==> src/rtl/dca_lsu_row_packer.sv <==
// dca_lsu_row_packer: converts LSU rows to 32-bit-per-column slots and
// packs ROWS_PER_BEAT of them into output beats through a 2-entry FIFO.
module dca_lsu_row_packer #(
    parameter int NUM_COL       = 4,
    parameter int BW_ELEMENT    = 32,
    parameter int ROWS_PER_BEAT = 2,
    parameter int BW_TXN_INFO   = 8
) (
    input  logic                                  clk,
    input  logic                                  rstnn,
    input  logic                                  in_valid,
    output logic                                  in_ready,
    input  logic [BW_ELEMENT*NUM_COL-1:0]         in_data,
    input  logic [2:0]                            in_size,
    input  logic                                  in_signed,
    input  logic [NUM_COL-1:0]                    in_col_mask,
    input  logic                                  in_last,
    input  logic [BW_TXN_INFO-1:0]                in_txn_info,
    output logic                                  out_valid,
    input  logic                                  out_ready,
    output logic [32*NUM_COL*ROWS_PER_BEAT-1:0]   out_data,
    output logic [ROWS_PER_BEAT-1:0]              out_row_valid,
    output logic                                  out_last,
    output logic [BW_TXN_INFO-1:0]                out_txn_info,
    output logic                                  busy
);

    localparam int BW_SLOT = 32 * NUM_COL;
    localparam int BW_OUT  = BW_SLOT * ROWS_PER_BEAT;
    localparam int CW      = (ROWS_PER_BEAT > 1) ? $clog2(ROWS_PER_BEAT) : 1;
    localparam int EW      = 1 + BW_TXN_INFO + ROWS_PER_BEAT + BW_OUT;

    logic [NUM_COL-1:0][31:0]                ext;
    logic [BW_SLOT-1:0]                      row;
    logic [ROWS_PER_BEAT-1:0][BW_SLOT-1:0]   asm_data;
    logic [ROWS_PER_BEAT-1:0]                asm_rv;
    logic [CW-1:0]                           cnt;
    logic [ROWS_PER_BEAT-1:0][BW_SLOT-1:0]   beat_data;
    logic [ROWS_PER_BEAT-1:0]                beat_rv;
    logic [EW-1:0]                           q0;
    logic [EW-1:0]                           q1;
    logic [EW-1:0]                           new_entry;
    logic [1:0]                              count;
    logic                                    acc;
    logic                                    close;
    logic                                    push;
    logic                                    pop;

    // Widen every element to 32 bits (sign or zero) and apply the column mask
    always_comb begin
        ext = '0;
        for (int c = 0; c < NUM_COL; c++) begin
            ext[c] = {32{in_signed & in_data[BW_ELEMENT*c + BW_ELEMENT-1]}};
            ext[c][BW_ELEMENT-1:0] = in_data[BW_ELEMENT*c +: BW_ELEMENT];
            if (!in_col_mask[c]) begin
                ext[c] = '0;
            end
        end
    end

    // One candidate slot layout per packed width; the low W bits of the
    // widened element are exactly the truncated or extended field
    for (genvar s = 0; s < 6; s++) begin : g_sz
        localparam int W = 1 << s;
        logic [BW_SLOT-1:0] cand;

        // Place each column field at W*c with zero fill above
        always_comb begin
            cand = '0;
            for (int c = 0; c < NUM_COL; c++) begin
                cand[W*c +: W] = ext[c][W-1:0];
            end
        end
    end

    // Pick the layout for the requested size; sizes 5..7 all mean 32 bits
    always_comb begin
        case (in_size)
            3'd0:    row = g_sz[0].cand;
            3'd1:    row = g_sz[1].cand;
            3'd2:    row = g_sz[2].cand;
            3'd3:    row = g_sz[3].cand;
            3'd4:    row = g_sz[4].cand;
            default: row = g_sz[5].cand;
        endcase
    end

    assign acc   = in_valid && in_ready;
    assign close = in_last || (cnt == CW'(ROWS_PER_BEAT-1));
    assign push  = acc && close;
    assign pop   = out_valid && out_ready;

    // Beat contents as they would be with the incoming row merged in
    always_comb begin
        beat_data      = asm_data;
        beat_rv        = asm_rv;
        beat_data[cnt] = row;
        beat_rv[cnt]   = 1'b1;
    end

    assign new_entry = {in_last, in_txn_info, beat_rv, beat_data};

    // Assembly register: accumulate rows, clear when the beat is handed off
    always_ff @(posedge clk) begin
        if (!rstnn) begin
            asm_data <= '0;
            asm_rv   <= '0;
            cnt      <= '0;
        end else if (acc) begin
            if (close) begin
                asm_data <= '0;
                asm_rv   <= '0;
                cnt      <= '0;
            end else begin
                asm_data <= beat_data;
                asm_rv   <= beat_rv;
                cnt      <= cnt + 1'b1;
            end
        end
    end

    // Two-entry FIFO with q0 as the head; outputs come straight from q0
    always_ff @(posedge clk) begin
        if (!rstnn) begin
            q0    <= '0;
            q1    <= '0;
            count <= '0;
        end else begin
            case ({push, pop})
                2'b10: begin
                    if (count == 2'd0) begin
                        q0 <= new_entry;
                    end else begin
                        q1 <= new_entry;
                    end
                    count <= count + 2'd1;
                end
                2'b01: begin
                    q0    <= q1;
                    count <= count - 2'd1;
                end
                2'b11: begin
                    q0 <= new_entry;
                end
                default: begin
                end
            endcase
        end
    end

    assign in_ready      = (count != 2'd2);
    assign out_valid     = (count != 2'd0);
    assign out_data      = q0[BW_OUT-1:0];
    assign out_row_valid = q0[BW_OUT +: ROWS_PER_BEAT];
    assign out_txn_info  = q0[BW_OUT+ROWS_PER_BEAT +: BW_TXN_INFO];
    assign out_last      = q0[EW-1];
    assign busy          = (|asm_rv) || out_valid;

endmodule
==> config.mk <==
export PLATFORM = asap7
export DESIGN_NAME = dca_lsu_row_packer
export DESIGN_NICKNAME = d
export VERILOG_FILES = /design/src/rtl/dca_lsu_row_packer.sv
export SDC_FILE = /design/constraint.sdc
export NUM_CORES = 2
export LEC_CHECK = 0
export ABC_AREA = 1
export BUFFER_PORTS_ARGS = -buffer_cell BUFx2_ASAP7_75t_R
export CAP_MARGIN = 5
export CORE_MARGIN = 1.2
export CORE_UTILIZATION = 61
export CORNER = WC
export DETAILED_ROUTE_END_ITERATION = 8
export PLACE_DENSITY = 0.83
export SYNTH_ARGS = -nofsm -noshare
export SYNTH_HDL_FRONTEND = slang
export SYNTH_SLANG_ARGS = --single-unit
==> constraint.sdc <==
# times in ps, capacitances in fF
create_clock -name clk -period 699 [get_ports clk]
set_input_delay 69.9 -clock clk [delete_from_list [all_inputs] [get_ports clk]]
set_output_delay 69.9 -clock clk [all_outputs]
set_load 0.5 [all_outputs]
* Word-level counts from Yosys, hierarchy flattened
Cells that the tools add are included.
Widths: inputs -> output; s select.
** Storage, ports and cells
- Register bits after elaboration :: 795
- Input port bits :: 149
- Output and inout bits :: 270
- Logic and storage cells :: 53
** Cells by class
- Add/subtract/negate cells :: 3
- Order comparisons :: 2
- Equal/unequal tests :: 9
- Muxes and demuxes :: 16
- Bitwise gates (word level) :: 2
- Reductions and logical operators :: 14
** Operators by type and width (count)
- $pmux 267 s3 :: 1
- $pmux 128 s5 :: 1
- $mux 267 :: 1
- $bwmux 256 :: 1
- $mux 256 :: 1
- $demux 128 s1 :: 1
- $mux 128 :: 1
- $mux 32 :: 4
- $eq 3x2->1 const B :: 2
- $eq 2x2->1 const B :: 2
- $logic_and 1x1->1 :: 4
- $ne 2x2->1 const B :: 2
- $pmux 2 s2 :: 1
- $reduce_and 2->1 :: 2
- $reduce_bool 2->1 :: 2
- $eq 3x1->1 const B :: 1
- $eq 3x3->1 const B :: 1
- $logic_not 3->1 :: 1
- $reduce_bool 3->1 :: 1
- $add 2x1->2 const B :: 1
- $eq 2x1->1 const B :: 1
- $logic_not 2->1 :: 1
- $logic_or 1x1->1 :: 2
- $lt 1x2->1 const B :: 1
- 9 further kinds :: 10

* Logic depth before layout (Yosys ltp)
- Word-level depth :: 7
- Mapped depth :: 12

* Worst setup path before layout
No wires, ideal clock.
- Kind :: flip-flop to flip-flop
- From :: register count[0]
- To :: register q0[112]
- Library setup time :: 29.9 ps
- Arrival :: 465.1 ps
- Required time :: 669.1 ps
- Slack :: 204.0 ps
- Cell stages (with the launch flop) :: 11
- Path buffers :: 4
- Clock period less this slack :: 495.0 ps
- Cell sequence :: DFFHQNx1 INVx2 OA21x2 BUFx2 AO21x1 BUFx3 INVx2 BUFx3 BUFx3 OAI21x1 AOI21x1
** Between the ends
- Word-level cells in the longest chain between the ends :: 6
- Elaborated cells between the ends (all ways) :: 13
** Ends and longest elaborated chain
- start, declared :: line 43 : logic [1:0] count;
- start signal, assigned :: line 136 : count <= count + 2'd1;
- start signal, assigned :: line 140 : count <= count - 2'd1;
- $ne 2x2->1 :: line 151 : assign in_ready = (count != 2'd2);
- $logic_and 1x1->1 :: line 88 : assign acc = in_valid && in_ready;
- $logic_and 1x1->1 :: line 90 : assign push = acc && close;
- $eq 2x2->1 / $eq 2x1->1 (equally long branches) :: line 129 : case ({push, pop})
- $ne 2x2->1 (no line) / $reduce_bool 3->1 (equally long branches)
- $reduce_and 2->1 (no line)
- end signal, assigned :: line 132 : q0 <= new_entry;
- end signal, assigned :: line 139 : q0 <= q1;
- end signal, assigned :: line 143 : q0 <= new_entry;
- end, declared :: line 40 : logic [EW-1:0] q0;
Several ways; a longest one is shown, not always the timed one.
A chain may end at the register's enable or synchronous reset.

* Worst setup path after layout
- From :: register asm_rv[0]
- To :: output busy
** Between the ends
- Word-level cells in the longest chain between the ends :: 2
** Ends and longest elaborated chain
- start, declared :: line 36 : logic [ROWS_PER_BEAT-1:0] asm_rv;
- start signal, assigned :: line 116 : asm_rv <= beat_rv;
- $reduce_or 2->1 :: line 157 : assign busy = (|asm_rv) || out_valid;
- $logic_or 1x1->1 :: line 157
- end, declared :: line 25 : output logic busy
Every way passes these cells.

==> impl_metrics.env <==
export IMPL_outcome="completed"
export IMPL_internal_power_mw=2.14
export IMPL_p_switching_uw=993
export IMPL_max_slew_margin=0.0801
export IMPL_syn_cell_area_sq_um=577
export IMPL_route_m3_wl_microns=6350
export IMPL_core_sq_um=936
export IMPL_comb_power_share=0.294
export IMPL_final_util=0.665
export IMPL_clock_power_share=0.261
export IMPL_ir_drop_uv=2490
export IMPL_drc=0
export IMPL_startpoint_type="flop"
export IMPL_holdPathStages=5
export IMPL_wl_per_cell_microns=2.55
export IMPL_tightest_slew_ps=294
export IMPL_grt_max_degree=103
export IMPL_dpl_cell_area_sq_um=597
export IMPL_drt_m2_wl_microns=4910
export IMPL_clk_latency_ps=143
export IMPL_clock_path_buffers=3
export IMPL_grt_total_usage=0.140
export IMPL_clk_pin_slew_worst_paths_ps=25
export IMPL_drt_antenna_violating_nets=0
export IMPL_stdcell_count=5169
export IMPL_synthCells=4593
export IMPL_nNetsFinal=5004
export IMPL_fmax_mhz=1520
export IMPL_drv_cap=0
export IMPL_finalClockSkew_ps=15.8
export IMPL_start_util=0.617
export IMPL_first_pass_iters=4
export IMPL_dp_hpwl_microns=9010
export IMPL_crit_type="reg -> out"
export IMPL_endpoint_kind="primary output"
export IMPL_grt_overflow_total=0
export IMPL_switching_share=0.316
export IMPL_num_rows=113
export IMPL_slew_violations=0
export IMPL_fin_crit_sh=0.941
export IMPL_synth_flop_cell="DFFHQNx1"
export IMPL_io_pins=419
export IMPL_final_area_sq_um=622
export IMPL_numCtsBuffers=45
export IMPL_grt_pass1_vias=36700
export IMPL_rsz0062_at_grt="no"
export IMPL_worstPathArrival_ps=588
export IMPL_die_w_microns=33.2
export IMPL_reg2regPathDepth=8
export IMPL_area_growth_pct=7.86
export IMPL_worst_hold_path_type="in -> reg"
export IMPL_period_needed_ps=658
export IMPL_grt_pass1_wl_microns=20100
export IMPL_dp_cells=5009
export IMPL_hold_violations=0
export IMPL_ctsRootBufferMaster="BUFx8"
export IMPL_drive_above_1_share=0.274
export IMPL_cts_htree_levels=2
export IMPL_dieArea_sq_um=1100
export IMPL_postRouteWirelength_microns=13200
export IMPL_p_per_area_nw_per_um2=5050
export IMPL_cts_tree="built"
export IMPL_setup_tns_ps=0
export IMPL_synth_cell_type_count=32
export IMPL_synth_seq_cells=794
export IMPL_m4WireLength_microns=1520
export IMPL_async_flop_share=0
export IMPL_numPortBuffers=417
export IMPL_cts_sinks=794
export IMPL_required_ps=629
export IMPL_ys_warn_count=1
export IMPL_vias=40600
export IMPL_ys_seq_area_frac=0.401
export IMPL_leakagePower_nw=7860
export IMPL_seq_power_share=0.445
export IMPL_dr_first_iter_drc_count=714
export IMPL_setup_violations=0
export IMPL_critPathMaxFanout=84
export IMPL_routed_top_layer="M5"
export IMPL_vias_per_cell=7.86
export IMPL_synth_nets=4742
export IMPL_globalplace_congestion=0.573
export IMPL_die_y_microns=33.2
export IMPL_antenna_cells=0
export IMPL_syn_avg_cell_area_sq_um=0.126
[timing repair]
item                                   4_1_cts  5_1_grt
endpoints found under the hold margin       95        4
setup buffers                                0        0
gates resized for setup                      1        0
setup endpoints to repair                    1        0
hold buffers                                78        4
[power groups by stage]
stage	clock network [mW]	registers [mW]	logic [mW]
floorplan	0	1.42	0.733
global placement	0	1.43	0.907
detailed placement	0	1.44	0.915
CTS	0.817	1.40	0.924
global route	0.847	1.41	0.972
finish	0.818	1.40	0.924
[synth_stat cells, types with 65 or more instances]
master    instances  area (sq um)
AND3x1           95          8.31
AOI21x1         643          75.0
NAND2x1         239          20.9
NOR2x1          461          40.3
BUFx2           324          23.6
OAI21x1         250          29.2
DFFHQNx1        794           232
AO21x1          458          40.1
AND2x2          181          15.8
AO32x1           65          7.58
OA21x2          447          45.6
INVx1           494          21.6
[per-stage QoR]
| stage | hold WS (ps) | total power [mW] | setup WS, ps |
|---|---|---|---|
| 2_1_floorplan | 75.4 | 2.15 | 204 |
| 3_3_place_gp | 77.2 | 2.34 | 93.0 |
| 3_5_place_dp | 78.2 | 2.35 | 91.6 |
| 4_1_cts | 0.0956 | 3.14 | 30.9 |
| 5_1_grt | 3.61 | 3.22 | 18.6 |
| 6_report | 11.5 | 3.14 | 41.2 |
[logic make-up (layout without fill, tap and decap cells)]
family / after synthesis / count (layout) / synth area share
AO/OA/AOI/OAI: 1878 / 1878 / 0.346
XOR/XNOR: 2 / 2 / 0.000556
buffers and inverters: 890 / 1183 / 0.0911
flip-flops: 794 / 794 / 0.401
AND/OR/NAND/NOR: 1029 / 1029 / 0.161
[area by class of cell]
class                   count  area (sq um)
fillers                  4814           313
multi-input cells        2909           293
flip-flops and latches    794           232
repair buffers            607          47.8
inverters                 498          22.2
clock buffers              71          18.7
well taps                 283          8.25
clock inverters             7         0.919
[per-layer routing]
metal | global-route usage | vias up
M5 | 0.0275 | 0
M7 | 0 | -
M2 | 0.342 | 22000
M6 | 0 | 0
M4 | 0.0308 | 347
M3 | 0.282 | 2606
M1 | - | 15600
[worst paths after layout]
| kind | to | slack (ps) | startpoint |
|---|---|---|---|
| worst min register to register | q1[0] | 78 | q1[0] |
| worst min-delay path | q0[263] | 11 | in_txn_info[5] |
| worst max register to register | q1[60] | 78 | count[0] |
| worst max-delay path | busy | 41 | asm_rv[0] |
[flip-flops by register name, summed over array words and instances (netlist names)]
name / cells
count: 2
q0: 267
asm_data: 256
q1: 267
asm_rv: 2
[critical path: stages, from the launching register on]
cell and delay, ps:
DFFHQNx3 95, BUFx5 87, BUFx6f 116, AND2x2 72, NAND2x1 25, BUFx2 35
[placed cells by master (no fill, tap or decap), types with 8 or more instances in the layout]
cell type,count
OAI21x1,250
AOI21x1,643
NOR2x1,461
AO32x1,65
AND3x1,95
OA21x2,447
BUFx6f,30
DFFHQNx1,793
BUFx3,32
BUFx16f,40
BUFx10,10
BUFx5,18
AND2x2,181
BUFx4f,8
NOR3x1,30
AO21x1,457
NAND2x1,239
OR3x1,8
BUFx2,530
INVx1,488
Power figures use the tool's default switching activity.
